This run uses the ASAP7 PDK with modified .lib files. The gates' delay, capacitance and power values were changed, so the results differ from those of the original ASAP7. The other PDK files (.lef, .gds, wire RC) are unchanged.

==> src/rtl/fft8_stream_adapter.sv <==
// fft8_stream_adapter
//
// Streaming wrapper around the combinational fft8 core.
//   - Gathers eight serial complex samples (IEEE-754 single, real/imag) into
//     a parallel frame presented on fft_A_r/fft_A_i.
//   - Drives the constant 8-point twiddle set on fft_W_r/fft_W_i.
//   - Waits COMB_CYCLES cycles for the core to settle.
//   - Captures fft_C_r/fft_C_i and fft_EX.
//   - Replays the eight results serially with their bin index.
//
// Ports
//   clk, rst_n          : clock (rising edge), asynchronous active-low reset
//   in_valid/in_ready   : input sample handshake, in_r/in_i sample payload
//   fft_A_r/fft_A_i     : frame to the core, element k = k-th sample received
//   fft_W_r/fft_W_i     : constant twiddles W[0..3]
//   fft_C_r/fft_C_i     : core results, fft_EX core exception flag
//   out_valid/out_ready : result handshake
//   out_r/out_i         : result payload
//   out_idx             : bin index of the current result
//   out_last            : marks bin 7
//   out_ex              : exception flag captured with this frame
module fft8_stream_adapter #(
  parameter int unsigned COMB_CYCLES = 1
) (
  input  logic             clk,
  input  logic             rst_n,
  input  logic             in_valid,
  output logic             in_ready,
  input  logic [31:0]      in_r,
  input  logic [31:0]      in_i,
  output logic [7:0][31:0] fft_A_r,
  output logic [7:0][31:0] fft_A_i,
  output logic [3:0][31:0] fft_W_r,
  output logic [3:0][31:0] fft_W_i,
  input  logic [7:0][31:0] fft_C_r,
  input  logic [7:0][31:0] fft_C_i,
  input  logic             fft_EX,
  output logic             out_valid,
  input  logic             out_ready,
  output logic [31:0]      out_r,
  output logic [31:0]      out_i,
  output logic [2:0]       out_idx,
  output logic             out_last,
  output logic             out_ex
);

  // Last settle count value before capture; COMB_CYCLES is 1..15 so it fits.
  localparam logic [3:0] SETTLE_LAST = 4'(COMB_CYCLES - 1);

  // Twiddles e^{-j*2*pi*k/8}, k = 0..3, element 0 in the low word.
  localparam logic [3:0][31:0] W_R = {32'hBF3504F3, 32'h00000000,
                                      32'h3F3504F3, 32'h3F800000};
  localparam logic [3:0][31:0] W_I = {32'hBF3504F3, 32'hBF800000,
                                      32'hBF3504F3, 32'h00000000};

  typedef enum logic [1:0] {
    ST_LOAD   = 2'd0,
    ST_SETTLE = 2'd1,
    ST_DRAIN  = 2'd2
  } state_t;

  state_t          state_q,      state_d;
  logic [2:0]      wr_cnt_q,     wr_cnt_d;
  logic [3:0]      settle_cnt_q, settle_cnt_d;
  logic [2:0]      rd_cnt_q,     rd_cnt_d;
  logic [7:0][31:0] a_r_q,   a_r_d;
  logic [7:0][31:0] a_i_q,   a_i_d;
  logic [7:0][31:0] res_r_q, res_r_d;
  logic [7:0][31:0] res_i_q, res_i_d;
  logic            ex_q,         ex_d;

  for (genvar gi = 0; gi < 4; gi++) begin : g_twiddle
    assign fft_W_r[gi] = W_R[gi];
    assign fft_W_i[gi] = W_I[gi];
  end

  // The frame registers feed the core directly so it sees a stable frame
  // from the eighth accept until the next frame starts loading.
  assign fft_A_r = a_r_q;
  assign fft_A_i = a_i_q;

  // State register
  always_ff @(posedge clk or negedge rst_n) begin
    if (!rst_n) begin
      state_q      <= ST_LOAD;
      wr_cnt_q     <= '0;
      settle_cnt_q <= '0;
      rd_cnt_q     <= '0;
      a_r_q        <= '0;
      a_i_q        <= '0;
      res_r_q      <= '0;
      res_i_q      <= '0;
      ex_q         <= 1'b0;
    end else begin
      state_q      <= state_d;
      wr_cnt_q     <= wr_cnt_d;
      settle_cnt_q <= settle_cnt_d;
      rd_cnt_q     <= rd_cnt_d;
      a_r_q        <= a_r_d;
      a_i_q        <= a_i_d;
      res_r_q      <= res_r_d;
      res_i_q      <= res_i_d;
      ex_q         <= ex_d;
    end
  end

  // Next-state and datapath
  always_comb begin
    state_d      = state_q;
    wr_cnt_d     = wr_cnt_q;
    settle_cnt_d = settle_cnt_q;
    rd_cnt_d     = rd_cnt_q;
    a_r_d        = a_r_q;
    a_i_d        = a_i_q;
    res_r_d      = res_r_q;
    res_i_d      = res_i_q;
    ex_d         = ex_q;
    case (state_q)
      ST_LOAD: begin
        if (in_valid && in_ready) begin
          a_r_d[wr_cnt_q] = in_r;
          a_i_d[wr_cnt_q] = in_i;
          // 3-bit counter wraps to 0 on the eighth sample.
          wr_cnt_d        = wr_cnt_q + 3'd1;
          if (wr_cnt_q == 3'd7) begin
            settle_cnt_d = '0;
            state_d      = ST_SETTLE;
          end
        end
      end
      ST_SETTLE: begin
        settle_cnt_d = settle_cnt_q + 4'd1;
        if (settle_cnt_q == SETTLE_LAST) begin
          res_r_d  = fft_C_r;
          res_i_d  = fft_C_i;
          ex_d     = fft_EX;
          rd_cnt_d = '0;
          state_d  = ST_DRAIN;
        end
      end
      ST_DRAIN: begin
        if (out_valid && out_ready) begin
          rd_cnt_d = rd_cnt_q + 3'd1;
          if (rd_cnt_q == 3'd7) begin
            state_d = ST_LOAD;
          end
        end
      end
      default: state_d = ST_LOAD;
    endcase
  end

  // Outputs decoded from registered state only
  always_comb begin
    in_ready  = (state_q == ST_LOAD);
    out_valid = (state_q == ST_DRAIN);
    out_last  = (state_q == ST_DRAIN) && (rd_cnt_q == 3'd7);
    out_idx   = rd_cnt_q;
    out_r     = res_r_q[rd_cnt_q];
    out_i     = res_i_q[rd_cnt_q];
    out_ex    = ex_q;
  end

endmodule

==> config.mk <==
export PLATFORM = asap7
export DESIGN_NAME = fft8_stream_adapter
export DESIGN_NICKNAME = d
export VERILOG_FILES = /design/src/rtl/fft8_stream_adapter.sv
export SDC_FILE = /design/constraint.sdc
export NUM_CORES = 1
export LEC_CHECK = 0
export ABC_AREA = 1
export BUFFER_PORTS_ARGS = -buffer_cell BUFx2_ASAP7_75t_R
export CORE_AREA = 2.5 2.5 58 58.2
export CORNER = TC
export DETAILED_ROUTE_END_ITERATION = 7
export DIE_AREA = 0 0 60.5 60.7
export HOLD_SLACK_MARGIN = 12.0
export MAX_ROUTING_LAYER = M5
export SYNTH_ARGS = -nofsm -noshare
export SYNTH_HDL_FRONTEND = slang
export SYNTH_SLANG_ARGS = --single-unit
export TC_NLDM_LIB_FILES = /design/modified/asap7sc7p5t_AO_RVT_TT_nldm_211120.lib /design/modified/asap7sc7p5t_INVBUF_RVT_TT_nldm_220122.lib /design/modified/asap7sc7p5t_OA_RVT_TT_nldm_211120.lib /design/modified/asap7sc7p5t_SIMPLE_RVT_TT_nldm_211120.lib /design/modified/asap7sc7p5t_SEQ_RVT_TT_nldm_220123.lib
==> constraint.sdc <==
# times in ps, capacitances in fF
create_clock -name clk -period 510 [get_ports clk]
set_input_delay 102 -clock clk [delete_from_list [all_inputs] [get_ports clk]]
set_output_delay 102 -clock clk [all_outputs]
set_load 1 [all_outputs]
==> asap7_excerpts/config.mk <==
# Some lines of asap7/config.mk
# The design's config.mk overrides what is set with ?=.
export DONT_USE_CELLS          = *x1p*_ASAP7* *xp*_ASAP7*
export DONT_USE_CELLS          += SDF* ICG*
export MIN_ROUTING_LAYER       ?= M2
export MIN_CLK_ROUTING_LAYER   ?= M4
export MAX_ROUTING_LAYER       ?= M7
==> asap7_excerpts/tech.lef <==
# Some lines of asap7/lef/asap7_tech_1x_201209.lef
LAYER M1
  TYPE ROUTING ;
  DIRECTION VERTICAL ;
  PITCH 0.036 ;
  WIDTH 0.018 ;
END M1
LAYER M2
  TYPE ROUTING ;
  DIRECTION HORIZONTAL ;
  WIDTH 0.018 ;
  PITCH 0.045 0.036 ;
END M2
LAYER M3
  TYPE ROUTING ;
  DIRECTION VERTICAL ;
  PITCH 0.036 ;
  WIDTH 0.018 ;
END M3
LAYER M4
  TYPE ROUTING ;
  DIRECTION HORIZONTAL ;
  PITCH 0.048 ;
  WIDTH 0.024 ;
END M4
LAYER M5
  TYPE ROUTING ;
  DIRECTION VERTICAL ;
  PITCH 0.048 ;
  WIDTH 0.024 ;
END M5
LAYER M6
  TYPE ROUTING ;
  DIRECTION HORIZONTAL ;
  PITCH 0.064 ;
  WIDTH 0.032 ;
END M6
LAYER M7
  TYPE ROUTING ;
  DIRECTION VERTICAL ;
  PITCH 0.064 ;
  WIDTH 0.032 ;
  TYPE ROUTING ;
  DIRECTION VERTICAL ;
END M7
# Some lines of asap7/lef/asap7sc7p5t_28_R_1x_220121a.lef
SITE asap7sc7p5t
  CLASS CORE ;
  SIZE 0.054 BY 0.270 ;
END asap7sc7p5t
==> asap7_excerpts/setRC.tcl <==
# Some lines of asap7/setRC.tcl
# Resistance in kohm and capacitance in fF, per um of wire. Final timing uses extracted values instead.
set_layer_rc -layer M2 -resistance 4.62311E-02 -capacitance 1.84542E-01
set_layer_rc -layer M3 -resistance 3.63251E-02 -capacitance 1.53955E-01
set_layer_rc -layer M4 -resistance 2.03083E-02 -capacitance 1.89434E-01
set_layer_rc -layer M5 -resistance 1.93005E-02 -capacitance 1.71593E-01
set_layer_rc -layer M6 -resistance 1.18619E-02 -capacitance 1.76146E-01
set_layer_rc -layer M7 -resistance 1.25311E-02 -capacitance 1.47030E-01
set_wire_rc -signal -resistance 3.23151E-02 -capacitance 1.73323E-01
set_wire_rc -clock -resistance 5.13971E-02 -capacitance 1.44549E-01
==> asap7_excerpts/modified/cells.lib <==
/* Modified .lib (not the original ASAP7 values) */
/* An excerpt, not the whole library; the values are the modified ones that the flow read. It holds,
   for a selection of cell families, the type with the most total area after synthesis (run 1). Some
   cells of the worst setup path after synthesis (run 1) are included. Delay tables are given for
   some arcs of that path, cut to the rows and columns near its slews and loads. Where several
   tables fit an arc's edges, the slowest sets its delay; tables that set no delay on this path are
   left out. Further tables are examples, with their first few index points only. Units and nominal
   conditions, the same in each file, are given once. Other cells, attributes and tables are
   omitted. */
/* /design/modified/asap7sc7p5t_AO_RVT_TT_nldm_211120.lib (modified) */
library (asap7sc7p5t_AO_RVT_TT_nldm_211120) {
  delay_model : table_lookup;
  capacitive_load_unit (1,ff);
  leakage_power_unit : "1pW";
  time_unit : "1ps";
  voltage_unit : "1V";
  input_threshold_pct_fall : 50;
  input_threshold_pct_rise : 50;
  nom_voltage : 0.7;
  output_threshold_pct_fall : 50;
  output_threshold_pct_rise : 50;
  slew_lower_threshold_pct_fall : 10;
  slew_lower_threshold_pct_rise : 10;
  slew_upper_threshold_pct_fall : 90;
  slew_upper_threshold_pct_rise : 90;
  lu_table_template (delay_template_7x7_x1) {
    variable_1 : input_net_transition;
    variable_2 : total_output_net_capacitance;
  }
  power_lut_template (power_template_7x7_x1) {
    variable_1 : input_transition_time;
    variable_2 : total_output_net_capacitance;
  }
  cell (AOI21x1_ASAP7_75t_R) {
    area : 0.11664;
    leakage_power () {
      value : 101.567;
    }
    pin (Y) {
      direction : output;
      function : "(!A1 * !B) + (!A2 * !B)";
      max_capacitance : 23.04;
      internal_power () {
        related_pin : "B";
        when : "(!A1 * !A2)";
        rise_power (power_template_7x7_x1) {
          index_1 ("5, 10, 20");
          index_2 ("0.36, 0.72, 1.44");
          values ( \
            "0.164877, 0.167443, 0.170573", \
            "0.161143, 0.164334, 0.16722", \
            "0.160973, 0.160933, 0.161935" \
          );
        }
      }
    }
    pin (A1) {
      direction : input;
      capacitance : 1.06802;
    }
    pin (A2) {
      direction : input;
      capacitance : 0.924757;
    }
    pin (B) {
      direction : input;
      capacitance : 1.089;
    }
  }
  cell (AOI22x1_ASAP7_75t_R) {
    area : 0.1458;
    pin (Y) {
      direction : output;
      function : "(!A1 * !B1) + (!A1 * !B2) + (!A2 * !B1) + (!A2 * !B2)";
      max_capacitance : 46.08;
      timing () {
        related_pin : "B2";
        timing_sense : negative_unate;
        timing_type : combinational;
        when : "(!A1 * !A2 * B1)";
        cell_fall (delay_template_7x7_x1) {
          index_1 ("10, 20, 40");
          index_2 ("0.72, 1.44, 2.88");
          values ( \
            "9.40135, 11.2526, 14.8193", \
            "12.0595, 14.0574, 17.7084", \
            "15.6463, 18.3195, 22.8769" \
          );
        }
      }
    }
    pin (A1) {
      direction : input;
      capacitance : 1.0284;
    }
    pin (A2) {
      direction : input;
      capacitance : 1.15725;
    }
    pin (B1) {
      direction : input;
      capacitance : 0.938357;
    }
    pin (B2) {
      direction : input;
      capacitance : 1.0765;
    }
  }
}
/* /design/modified/asap7sc7p5t_INVBUF_RVT_TT_nldm_220122.lib (modified) */
library (asap7sc7p5t_INVBUF_RVT_TT_nldm_211120) {
  lu_table_template (delay_template_7x7_x1) {
    variable_1 : input_net_transition;
    variable_2 : total_output_net_capacitance;
  }
  cell (BUFx2_ASAP7_75t_R) {
    area : 0.0729;
    leakage_power () {
      value : 141.883;
    }
    pin (Y) {
      direction : output;
      function : "A";
      max_capacitance : 92.16;
      timing () {
        related_pin : "A";
        timing_sense : positive_unate;
        timing_type : combinational;
        cell_rise (delay_template_7x7_x1) {
          index_1 ("20, 40");
          index_2 ("5.76, 11.52");
          values ( \
            "45.4105, 61.9775", \
            "53.457, 70.0947" \
          );
        }
      }
    }
    pin (A) {
      direction : input;
      capacitance : 0.491537;
    }
  }
  cell (INVx1_ASAP7_75t_R) {
    area : 0.04374;
    leakage_power () {
      value : 43.485;
    }
    pin (Y) {
      direction : output;
      function : "!A";
      max_capacitance : 46.08;
    }
    pin (A) {
      direction : input;
      capacitance : 0.743914;
    }
  }
  cell (INVx2_ASAP7_75t_R) {
    area : 0.05832;
    pin (Y) {
      direction : output;
      function : "!A";
      max_capacitance : 92.16;
      timing () {
        related_pin : "A";
        timing_sense : negative_unate;
        timing_type : combinational;
        cell_rise (delay_template_7x7_x1) {
          index_1 ("20, 40");
          index_2 ("2.88, 5.76, 11.52");
          values ( \
            "12.2999, 17.2478, 26.6537", \
            "16.6693, 23.0833, 32.8682" \
          );
        }
      }
    }
    pin (A) {
      direction : input;
      capacitance : 1.43137;
    }
  }
}
/* /design/modified/asap7sc7p5t_OA_RVT_TT_nldm_211120.lib (modified) */
library (asap7sc7p5t_OA_RVT_TT_nldm_211120) {
  lu_table_template (delay_template_7x7_x1) {
    variable_1 : input_net_transition;
    variable_2 : total_output_net_capacitance;
  }
  cell (OAI21x1_ASAP7_75t_R) {
    area : 0.11664;
    leakage_power () {
      value : 194.718;
    }
    pin (Y) {
      direction : output;
      function : "(!A1 * !A2) + (!B)";
      max_capacitance : 46.08;
      timing () {
        related_pin : "A2";
        timing_sense : negative_unate;
        timing_type : combinational;
        cell_rise (delay_template_7x7_x1) {
          index_1 ("20, 40, 80");
          index_2 ("0.72, 1.44");
          values ( \
            "19.1137, 23.2317", \
            "23.9907, 28.9061", \
            "30.9223, 36.9229" \
          );
        }
      }
    }
    pin (A1) {
      direction : input;
      capacitance : 1.22364;
    }
    pin (A2) {
      direction : input;
      capacitance : 1.04775;
    }
    pin (B) {
      direction : input;
      capacitance : 1.37576;
    }
  }
}
/* /design/modified/asap7sc7p5t_SIMPLE_RVT_TT_nldm_211120.lib (modified) */
library (asap7sc7p5t_SIMPLE_RVT_TT_nldm_211120) {
  lu_table_template (delay_template_7x7_x1) {
    variable_1 : input_net_transition;
    variable_2 : total_output_net_capacitance;
  }
  power_lut_template (power_template_7x7_x1) {
    variable_1 : input_transition_time;
    variable_2 : total_output_net_capacitance;
  }
  cell (AND3x1_ASAP7_75t_R) {
    area : 0.08748;
    leakage_power () {
      value : 158.193;
    }
    pin (Y) {
      direction : output;
      function : "(A * B * C)";
      max_capacitance : 46.08;
      timing () {
        related_pin : "A";
        timing_sense : positive_unate;
        timing_type : combinational;
        cell_rise (delay_template_7x7_x1) {
          index_1 ("5, 10");
          index_2 ("0.72, 1.44, 2.88");
          values ( \
            "24.7506, 29.0247, 36.3342", \
            "26.2149, 30.5424, 37.768" \
          );
        }
      }
    }
    pin (A) {
      direction : input;
      capacitance : 0.507189;
    }
    pin (B) {
      direction : input;
      capacitance : 0.475593;
    }
    pin (C) {
      direction : input;
      capacitance : 0.474969;
    }
  }
  cell (NAND2x1_ASAP7_75t_R) {
    area : 0.08748;
    leakage_power () {
      value : 140.503;
    }
    pin (Y) {
      direction : output;
      function : "(!A) + (!B)";
      max_capacitance : 46.08;
      timing () {
        related_pin : "A";
        timing_sense : negative_unate;
        timing_type : combinational;
        cell_rise (delay_template_7x7_x1) {
          index_1 ("5, 10, 20");
          index_2 ("0.72, 1.44");
          values ( \
            "11.8299, 15.2091", \
            "13.7854, 17.2756", \
            "17.9558, 21.3801" \
          );
        }
      }
      internal_power () {
        related_pin : "B";
        rise_power (power_template_7x7_x1) {
          index_1 ("5, 10, 20");
          index_2 ("0.72, 1.44, 2.88");
          values ( \
            "0.131849, 0.137093, 0.141341", \
            "0.126662, 0.130771, 0.135524", \
            "0.12153, 0.124657, 0.129393" \
          );
        }
      }
    }
    pin (A) {
      direction : input;
      capacitance : 0.910968;
    }
    pin (B) {
      direction : input;
      capacitance : 0.911105;
    }
  }
  cell (NOR2x1_ASAP7_75t_R) {
    area : 0.08748;
    leakage_power () {
      value : 113.247;
    }
    pin (Y) {
      direction : output;
      function : "(!A * !B)";
      max_capacitance : 46.08;
      timing () {
        related_pin : "B";
        timing_sense : negative_unate;
        timing_type : combinational;
        cell_fall (delay_template_7x7_x1) {
          index_1 ("40, 80");
          index_2 ("0.72, 1.44");
          values ( \
            "19.8618, 25.4467", \
            "26.2449, 33.7486" \
          );
        }
      }
    }
    pin (A) {
      direction : input;
      capacitance : 0.841142;
    }
    pin (B) {
      direction : input;
      capacitance : 0.854431;
    }
  }
  cell (OR3x1_ASAP7_75t_R) {
    area : 0.08748;
    leakage_power () {
      value : 73.102;
    }
    pin (Y) {
      direction : output;
      function : "(A) + (B) + (C)";
      max_capacitance : 46.08;
      timing () {
        related_pin : "A";
        timing_sense : positive_unate;
        timing_type : combinational;
        cell_rise (delay_template_7x7_x1) {
          index_1 ("5, 10");
          index_2 ("0.72, 1.44");
          values ( \
            "13.9699, 17.1832", \
            "15.7294, 18.9366" \
          );
        }
      }
    }
    pin (A) {
      direction : input;
      capacitance : 0.621084;
    }
    pin (B) {
      direction : input;
      capacitance : 0.580715;
    }
    pin (C) {
      direction : input;
      capacitance : 0.581015;
    }
  }
  cell (TIEHIx1_ASAP7_75t_R) {
    area : 0.04374;
    leakage_power () {
      value : 1.20126;
    }
    pin (H) {
      direction : output;
      function : "1";
    }
  }
  cell (XOR2x2_ASAP7_75t_R) {
    area : 0.16038;
    leakage_power () {
      value : 174.685;
    }
    pin (Y) {
      direction : output;
      function : "(A * !B) + (!A * B)";
      max_capacitance : 92.16;
      timing () {
        related_pin : "A";
        timing_sense : positive_unate;
        timing_type : combinational;
        when : "!B";
        cell_rise (delay_template_7x7_x1) {
          index_1 ("5, 10");
          index_2 ("1.44, 2.88");
          values ( \
            "30.0125, 35.1025", \
            "31.5842, 36.6707" \
          );
        }
      }
    }
    pin (A) {
      direction : input;
      capacitance : 1.105;
    }
    pin (B) {
      direction : input;
      capacitance : 1.16644;
    }
  }
}
/* /design/modified/asap7sc7p5t_SEQ_RVT_TT_nldm_220123.lib (modified) */
library (asap7sc7p5t_SEQ_RVT_TT_nldm_220123) {
  lu_table_template (delay_template_7x7) {
    variable_1 : input_net_transition;
    variable_2 : total_output_net_capacitance;
  }
  power_lut_template (passive_power_template_7x1) {
    variable_1 : input_transition_time;
  }
  cell (DFFASRHQNx1_ASAP7_75t_R) {
    area : 0.37908;
    leakage_power () {
      value : 219.302;
    }
    pin (QN) {
      direction : output;
      function : "IQN";
      max_capacitance : 46.08;
      timing () {
        related_pin : "CLK";
        timing_sense : non_unate;
        timing_type : rising_edge;
        cell_fall (delay_template_7x7) {
          index_1 ("5, 10");
          index_2 ("0.72, 1.44");
          values ( \
            "42.8994, 47.6691", \
            "44.3028, 49.0835" \
          );
        }
      }
    }
    pin (CLK) {
      direction : input;
      capacitance : 0.499931;
      internal_power () {
        when : "(!D * !RESETN * !SETN * !QN)";
        rise_power (passive_power_template_7x1) {
          index_1 ("5, 10, 20");
          values ( \
            "0.141517, 0.139977, 0.137391" \
          );
        }
      }
    }
    pin (D) {
      direction : input;
      capacitance : 0.606613;
    }
    pin (RESETN) {
      direction : input;
      capacitance : 0.798973;
    }
    pin (SETN) {
      direction : input;
      capacitance : 1.16581;
    }
    ff (IQN,IQNN) {
      clear : "!SETN";
      clocked_on : "CLK";
      next_state : "!D";
      preset : "!RESETN";
    }
  }
}
The following results are with the modified .lib, not the original.
Word-level counts from Yosys, hierarchy flattened
Index checks and enable logic that the tools add are counted.
{ "totals": {"elab_cells": 85, "in_bits": 581, "register_bits": 1037, "output_inout_bits": 839} }
{ "classes": {"reduce_logical": 13, "n_mux": 20, "order_cmp": 3, "eq_ne": 9, "add_sub_neg": 3} }
{ "ops": {"columns": ["cell", "count"], "rows": [
  ["$bwmux 256", 2],
  ["$bmux 32 s3", 2],
  ["$demux 32 s3", 1],
  ["$mux 32", 3],
  ["$mux 2", 5],
  ["$lt 3x4->1 const B", 2],
  ["$mux 4", 2],
  ["$ne 2x1->1 const B", 4],
  ["$pmux 4 s2", 1],
  ["$add 3x1->3 const B", 2],
  ["$eq 3x3->1 const B", 2],
  ["$mux 3", 2],
  ["$pmux 2 s3", 1],
  ["$pmux 3 s2", 1],
  ["$reduce_and 3->1", 2],
  ["$reduce_and 5->1", 1],
  ["$add 4x1->4 const B", 1],
  ["$logic_and 1x1->1", 4],
  ["$logic_not 4->1", 1],
  ["$reduce_and 2->1", 2],
  ["$reduce_bool 2->1", 2],
  ["$ge 3x1->1 const B", 1],
  ["$eq 2x1->1 const B", 1],
  ["$eq 2x2->1 const B", 1],
  ["2 further kinds", 2]
]} }

Logic depth before layout (Yosys ltp)
Gate-level depths: netlist (run 1).
{ "logic_depth": {"word_depth": 5, "ltp_mapped": 9, "ltp_nobuf": 7} }

Least setup slack after synthesis (run 1)
OpenSTA, ideal clock, no wires.
{ "synth_timing": {"path_kind": "reg2out", "startpoint": "register rd_cnt_q[0], in the netlist out_idx[0]", "endpoint": "output out_r[10]", "t_arrival_ps": 260.5, "setup_slack_ps": 147.5, "stages_incl_launch_ff": 8, "path_cell_list": "DFFASRHQNx1 -> BUFx3 -> INVx2 -> BUFx3 -> BUFx2 -> NOR2x1 -> OAI21x1 -> AOI22x1"} }
{ "synth_via": {"elab_chain_cells": 2} }
{ "synth_lines": {"columns": ["item", "line", "rtl"], "rows": [
  ["start, declared", "65", "logic [2:0] rd_cnt_q, rd_cnt_d;"],
  ["start signal, assigned", "98", "rd_cnt_q <= rd_cnt_d;"],
  ["$bmux 32 s3", "159", "out_r = res_r_q[rd_cnt_q];"],
  ["$mux 32 (implied by the code)", "159", null],
  ["end, declared", "40", "output logic [31:0] out_r,"]
]} }
Every way passes these cells. The select of a mux whose other input is x is not followed.

Worst setup path in the final report (run 1)
{ "layout_timing": {"startpoint": "register rd_cnt_q[0], in the netlist out_idx[0]", "endpoint": "output out_r[7]"} }
The elaborated chain is that of the path after synthesis.

Cells and area after synthesis (run 1), for the excerpt's cell types
{ "synth_cells_by_type": {"columns": ["cell_type", "count", "total_area_um2"], "rows": [
  ["DFFASRHQNx1", 1037, 393.106],
  ["AOI21x1", 1039, 121.189],
  ["NAND2x1", 1104, 96.578],
  ["INVx1", 943, 41.247],
  ["BUFx2", 498, 36.304],
  ["NOR2x1", 298, 26.069],
  ["OAI21x1", 122, 14.230],
  ["AOI22x1", 58, 8.456],
  ["OR3x1", 31, 2.712],
  ["AND3x1", 7, 0.612],
  ["XOR2x2", 2, 0.321],
  ["INVx2", 4, 0.233],
  ["TIEHIx1", 1, 0.044],
  ["other types (16)", 821, 85.730],
  ["all cells", 5965, 826.832]
]} }

Slew, load and delay along the worst setup path after synthesis (run 1)
OpenSTA, ideal clock, no wires.
{ "synth_path_start": {"path_kind": "reg2out", "launch_clock_arrival_ps": 0.0} }
{ "synth_arcs": {"columns": ["cell_type", "pins", "edge_in_out", "input_slew_ps", "fanout", "load_fF", "arc_delay_ps"], "rows": [
  ["DFFASRHQNx1", "CLK->QN", "rise->fall", 0.0, 1, 0.58, 40.6],
  ["BUFx3", "A->Y", "fall->fall", 16.3, 9, 5.84, 38.5],
  ["INVx2", "A->Y", "fall->rise", 25.5, 10, 5.37, 18.1],
  ["BUFx3", "A->Y", "rise->rise", 23.5, 10, 6.17, 41.0],
  ["BUFx2", "A->Y", "rise->rise", 32.2, 10, 8.54, 58.3],
  ["NOR2x1", "B->Y", "rise->fall", 59.3, 1, 1.05, 25.9],
  ["OAI21x1", "A2->Y", "fall->rise", 27.1, 1, 1.06, 22.9],
  ["AOI22x1", "B2->Y", "rise->fall", 32.4, 1, 1.00, 15.2]
]} }
{ "synth_capture": {"t_arrival_ps": 260.5, "required_ps": 408.0, "setup_slack_ps": 147.5} }

The following results are with the modified .lib, not the original.
==> summary.md, run 1 <==
| Metric | Value |
|---|---|
| Crit path top cell by count | BUFx6f |
| Max stage delay on crit path | 61 ps |
| Synth-to-Final Area Change | 37.37% |
| Vias in the first global route | about 65000 |
| Failing checks | max-slew violations, negative setup slack |
| Slew Limit Fails | 10 |
| FMAX | 1660 MHz |
| I/O pins | between 1000 and 1500 |
| Setup CP Type | flip-flop to primary output |
| Max-cap violations | 0 |
| Worst-path clk slew | 23 ps |
| Pin count of the biggest net entering global routing | 85 |
| Lkg Pwr | 0.8098 µW |
| Crit path launch type | flip-flop |
| CP max FO | 11 |
| Fin worst setup slack | -92.34 ps |
| First drt pass iteration count | 4 |
| CP bufs+invs | 5 |
| Crit. End Element | primary output |
| RSZ-0062 raised after global routing | yes |
| Final hold vios | 0 |
| Crit-path cells | BUFx6f, INVx8, NOR2x2, BUFx6f, BUFx12f, AOI221x1, AOI22x1, BUFx2 |
| Synth top area cells | DFFASRHQNx1 48%, AOI21x1 15%, NAND2x1 12%, AO21x1 5.5%, INVx1 5.0% |
| Initial DRC Count | 1464 |
| Async S/R FF share, synth | 1.000 |
| Max-Slew Margin vs Limit | -0.008339 |
| Required @ worst endpoint | 408 ps |
| Skew-Pair Late Insertion Delay | 168 ps |
| Die height | between 60 and 70 µm |
| Synth top area share | 0.4754 |
| CTS Buf Count | 75 |
| Run status | complete, but fails checks |
| Overall Global Routing Usage | 0.1368 |
| Site row count | 205 |
| VDD IR max | 4585 µV |
| Detailed placement HPWL | 24.67 mm |
| Clock Path Buffers | 4 |
| Post-DRT Antenna Nets | 0 |
| Total core area | roughly 3000 µm² |
| Layout net count | 10440 |
| CTS H-tree depth | 3 |
| Cell taking the most area after synthesis | DFFASRHQNx1 |
| DR vias/cell | 6.987 |
| Final setup fails | 66 |
| Commonest non-fill, non-tap cell in the layout | BUFx2 |
| DRC Markers | 0 |
| Crit-path slowest cell | DFFASRHQNx1 |
| Tot Pwr | between 10000 and 15000 µW |
| Post-synth top flop | DFFASRHQNx1 |
| Synth Warn # | 1 |
| Crit path time final | 602.3 ps |
| Pre-CTS setup slack | 32.89 ps |
| Cells after synthesis | 5965 |
| Ant. Diodes | 0 |
| Overflow after GRT | 0 |
| CTS sink count | 1037 |
| WHS | approximately 27 ps |
| CP Data Arrival Time | between 500 and 600 ps |
| Detailed-route wire length per cell | 3.206 µm |
| Min-delay worst type | input port to flip-flop |
| Tcrit/Tclk final | 1.181 |
| Port buffer count | around 1200 |
| TritonCTS clock tree | built |
| Mapped cell area | 826.8 µm² |
| Yosys reg bits | 1037 |
| Die width | 60.50 µm |
| Final wirelength | 33.76 mm |
| Gate family responsible for the most delay along the worst path | buffers and inverters |
| Initial core utilization | 0.2694 |
| R2R Setup Slk | 23 ps |
| Pwr dens | 10360 nW/µm² |
| DR vias | between 70000 and 80000 |
| Die area | 3672 µm² |
| GP Congestion | 0.6583 |
| Synth unique cells | 29 |
| Sequential share of the synthesized area | 0.4754 |
| CTS root buf | BUFx16f |
| Avg Inst Size Synth | 0.1386 µm² |
| Share of layout cells above drive strength 1 | 0.3410 |
| First-pass GRT wire length | 46.29 mm |
| Commonest non-fill, non-tap cells in the layout | 2921 x BUFx2, 1123 x TIEHIx1, 1100 x NAND2x1, 1039 x AOI21x1, 1037 x DFFASRHQNx1 |
| Slew @ Worst Pin | 322.7 ps |
| Final Skew | 16.61 ps |
[worst paths after layout]
| path | startpoint | endpoint | cells past startpoint |
|---|---|---|---|
| hold / removal | in_r[26] | fft_A_r[90] | 4 |
| max in group asynchronous | rst_n | fft_A_i[52] | 4 |
| hold reg to reg | fft_A_i[49] | fft_A_i[49] | 1 |
| setup reg to reg | state_q[1] | res_i_q[185] | 11 |
| setup / recovery | out_idx[0] | out_r[7] | 8 |
| min in group asynchronous | rst_n | res_r_q[46] | 3 |
[cell type report]
| type | instances | area, µm² |
|---|---|---|
| Inverter | 947 | 41.82 |
| Timing Repair Buffer | 3201 | 250.1 |
| Multi-Input combinational cell | 3303 | 337.8 |
| Tie cell | 1293 | 56.56 |
| Tap cell | 617 | 17.99 |
| Fill cell | 13930 | 1934 |
| Clock inverter | 27 | 2.741 |
| Clock buffer | 102 | 35.40 |
| Sequential cell | 1037 | 393.1 |
| Timing Repair inverter | 3 | 0.2916 |
[power by group]
| part | switching (µW) | internal (µW) |
|---|---|---|
| registers | 673 | 2200 |
| logic | 4300 | 2210 |
| clock network | 1000 | 1380 |
| total | 5980 | 5790 |
[stage by stage]
step	std cells	area (µm²)	utilization	TNS (ps)
3_5_place_dp	8555	954.1	0.3108	0
6_report	10530	1136	0.3700	-4914
5_1_grt	10530	1136	0.3700	-6504
2_1_floorplan	7256	883.3	-	0
3_3_place_gp	8555	954.1	0.3108	0
4_1_cts	10470	1130	0.3681	-6280
[synth_stat cells, types with 31 or more instances]
cell and count:
AO21x1 517, BUFx3 106, INVx1 943, OAI21x1 122, AOI22x1 58, DFFASRHQNx1 1037, BUFx4f 46, AOI21x1 1039
AOI221x1 82, NAND2x1 1104, BUFx2 498, NOR2x1 298, OR3x1 31
[flip-flops by register name, summed over array words and instances (netlist names)]
register      flops
wr_cnt_q          3
out_ex            1
state_q           2
fft_A_i         256
fft_A_r         256
res_r_q         256
settle_cnt_q      4
res_i_q         256
out_idx           3
[cells by family (layout without fill, tap and decap cells)]
group / after synthesis / in the layout / synth area share
xor+xnor: 2 / 2 / 0.0003879
flops: 1037 / 1037 / 0.4754
simple gates: 1480 / 1480 / 0.1582
other cells: 2 / 1293 / 0.0001058
compound gates: 1821 / 1821 / 0.2495
buf+inv: 1623 / 4280 / 0.1164
[layer usage]
layer / wire length (µm) / global-route usage / up-vias
M1: - / - / 24910
M2: 10820 / 0.2201 / 41050
M3: 16010 / 0.2128 / 6472
M4: 5059 / 0.04930 / 1141
M5: 1870 / 0.03190 / 0
M6: 0 / - / 0
M7: 0 / - / -
[worst reg2reg max path: stages (launching register included)]
cell and delay [ps]:
DFFASRHQNx1 56, BUFx3 43, BUFx3 36, NAND2x2 32
INVx8 26, NAND2x2 42, INVx8 24, BUFx3 120
NAND2x1 29, BUFx2 34, NAND2x1 10, BUFx2 28
[repair_timing]
item,4_1_cts,5_1_grt
resized for setup,142,33
cloned,25,3
hold buffers,1746,51
endpoints found under the hold margin,1049,27
setup endpoints to repair,68,138
pin swaps,11,14
setup buffers,14,8
Note: power is estimated with default switching activity, not from simulation.
==> run 2: changes to the inputs <==
--- a/config.mk
+++ b/config.mk
@@ -13,6 +13,7 @@
 export DIE_AREA = 0 0 60.5 60.7
 export HOLD_SLACK_MARGIN = 12.0
 export MAX_ROUTING_LAYER = M5
+export RECOVER_POWER = 100
 export SYNTH_ARGS = -nofsm -noshare
 export SYNTH_HDL_FRONTEND = slang
 export SYNTH_SLANG_ARGS = --single-unit
The following results are with the modified .lib, not the original.
==> run 2 against run 1 <==
The run still ends with max-slew violations, negative setup slack unresolved; setup slack gained 0.27 ps; critical path depth is the same; core utilization shrank 0.10 points; final cell count is the same; register-to-register slack lost 110 ps; power shrank 0.13%; sequential share of layout area grew 0.095 points; non-clock buffer count is the same; critical path type unchanged.
==> summary.md, run 2 (same netlist as run 1, synthesis figures left out) <==
| Metric | Value |
|---|---|
| TritonCTS clock tree | built |
| CP max FO | 11 |
| Reg2reg start | state_q[1] |
| Final wirelength | 33.81 mm |
| Die area | 3672 µm² |
| Final setup fails | 585 |
| Worst Setup SP | out_idx[0] |
| Filler cells | 13970 |
| Overall Global Routing Usage | 0.1368 |
| Fin worst setup slack | -92.07 ps |
| Pin count of the biggest net entering global routing | 85 |
| Port buffer count | 1163 |
| Synth-to-Final Area Change | 37.00% |
| Hold Crit Depth | 4 |
| Area of the multi-input gates | 337.5 µm² |
| R2R depth | 11 |
| Site row count | a little over 200 |
| Min-delay src | in_r[26] |
| DR vias/cell | 6.983 |
| Detailed-route wire length per cell | 3.211 µm |
| Min-delay worst type | input port to flip-flop |
| Share of layout cells above drive strength 1 | 0.3404 |
| GP Congestion | 0.6583 |
| Vias in the first global route | 64840 |
| Overflow after GRT | 0 |
| Initial core utilization | 0.2694 |
| I/O pins | 1420 |
| Detailed placement HPWL | 24.67 mm |
| Commonest non-fill, non-tap cells in the layout | 2990 x BUFx2, 1123 x TIEHIx1, 1104 x NAND2x1, 1039 x AOI21x1, 1037 x DFFASRHQNx1 |
| Total core area | 3070 µm² |
| Non-Filler Cell Area, Final | approximately 1100 µm² |
| Pre-CTS setup slack | 32.89 ps |
| DR vias | 73530 |
| Failing checks | max-slew violations, negative setup slack |
| Post-DRT Antenna Nets | 0 |
| Initial DRC Count | 1534 |
| FMAX | approximately 1700 MHz |
| Ant. Diodes | 0 |
| Layout net count | 10440 |
| Max-cap violations | 0 |
| Run status | complete, but fails checks |
| Clock Path Buffers | 4 |
| CTS H-tree depth | 3 |
| Crit. End Element | primary output |
| Placed Area | 954.1 µm² |
| Commonest non-fill, non-tap cell in the layout | BUFx2 |
| Final hold vios | 0 |
| RSZ-0062 raised after global routing | yes |
| Reg area | 393.1 µm² |
| Die height | 60.70 µm |
| DRC Markers | 0 |
| Tcrit/Tclk final | 1.181 |
| CTS Buf Count | between 70 and 80 |
| Setup CP Type | flip-flop to primary output |
| Crit path time final | approximately 600 ps |
| Slew @ Worst Pin | 556.8 ps |
| CTS root buf | BUFx16f |
| Pwr dens | 10380 nW/µm² |
| Lkg Pwr | roughly 0.80 µW |
| CP Data Arrival Time | between 500 and 600 ps |
| Worst-path clk slew | 23 ps |
| Crit path launch type | flip-flop |
| Skew-Pair Late Insertion Delay | 168 ps |
| Required @ worst endpoint | 408 ps |
| Die width | ~60 µm |
| Max-Slew Margin vs Limit | -0.7399 |
| VDD IR max | about 4300 µV |
| Slew Limit Fails | 461 |
| Final Skew | 16.30 ps |
| First drt pass iteration count | 4 |
| CTS sink count | 1037 |
| First-pass GRT wire length | 46.29 mm |
-- run 2: repair_timing --
action | in CTS | in global routing
setup endpoints to repair | 68 | 138
pin swaps | 11 | 14
hold buffers | 1746 | 51
endpoints found under the hold margin | 1049 | 27
cloned | 25 | 3
gates resized for setup | 142 | 33
setup buffers | 14 | 8
-- run 2: final cells by class --
| cell class | count | share of cell area |
|---|---|---|
| Sequential cell | 1037 | 0.3470 |
| Multi-Input combinational cell | 3303 | 0.2979 |
| Timing Repair Buffer | 3201 | 0.2184 |
| Tie cell | 1293 | 0.04993 |
| Inverter | 947 | 0.03684 |
| Clock buffer | 102 | 0.03125 |
| Tap cell | 617 | 0.01588 |
| Clock inverter | 27 | 0.002420 |
| Timing Repair inverter | 3 | 0.0002574 |
-- run 2: per-stage QoR --
stage | setup TNS [ps] | hold WS, ps | total power [µW] | cells | util
floorplan | 0 | 46.34 | 6765 | 7256 | -
global placement | 0 | 47.59 | 8760 | 8555 | 0.3108
detailed placement | 0 | 48.13 | 8803 | 8555 | 0.3108
CTS | -6280 | -40.91 | 11730 | 10470 | 0.3681
global route | -43978 | 14.09 | 12240 | 10530 | 0.3690
finish | -29822 | 27.69 | 11760 | 10530 | 0.3690
-- run 2: critical path: stages (launching register included) --
cell,delay [ps]
DFFASRHQNx1,61
BUFx6f,45
INVx8,14
NOR2x2,24
BUFx6f,41
BUFx12f,45
AOI221x1,26
AOI22x1,19
BUFx2,38
-- run 2: power breakdown --
part	leakage [µW]	switching, µW	internal [µW]
Sequential	0.147	673	2210
Clock	0.0608	1000	1380
Combinational	0.594	4300	2200
-- run 2: path summary, 6_finish.rpt --
kind	endpoint	slack (ps)
max in group asynchronous	res_i_q[39]	118
hold reg to reg	fft_A_i[52]	48
hold / removal	fft_A_r[90]	28
setup reg to reg	res_r_q[16]	-91
setup / recovery	out_r[7]	-92
min in group asynchronous	res_r_q[46]	145
-- run 2: metal layers --
layer  track usage  vias to the layer above  wire, µm
M6               -                        0         0
M5         0.03190                        0      1866
M7               -                        -         0
M1               -                    24910         -
M2          0.2201                    41080     10810
M3          0.2128                     6401     16080
M4         0.04930                     1135      5055
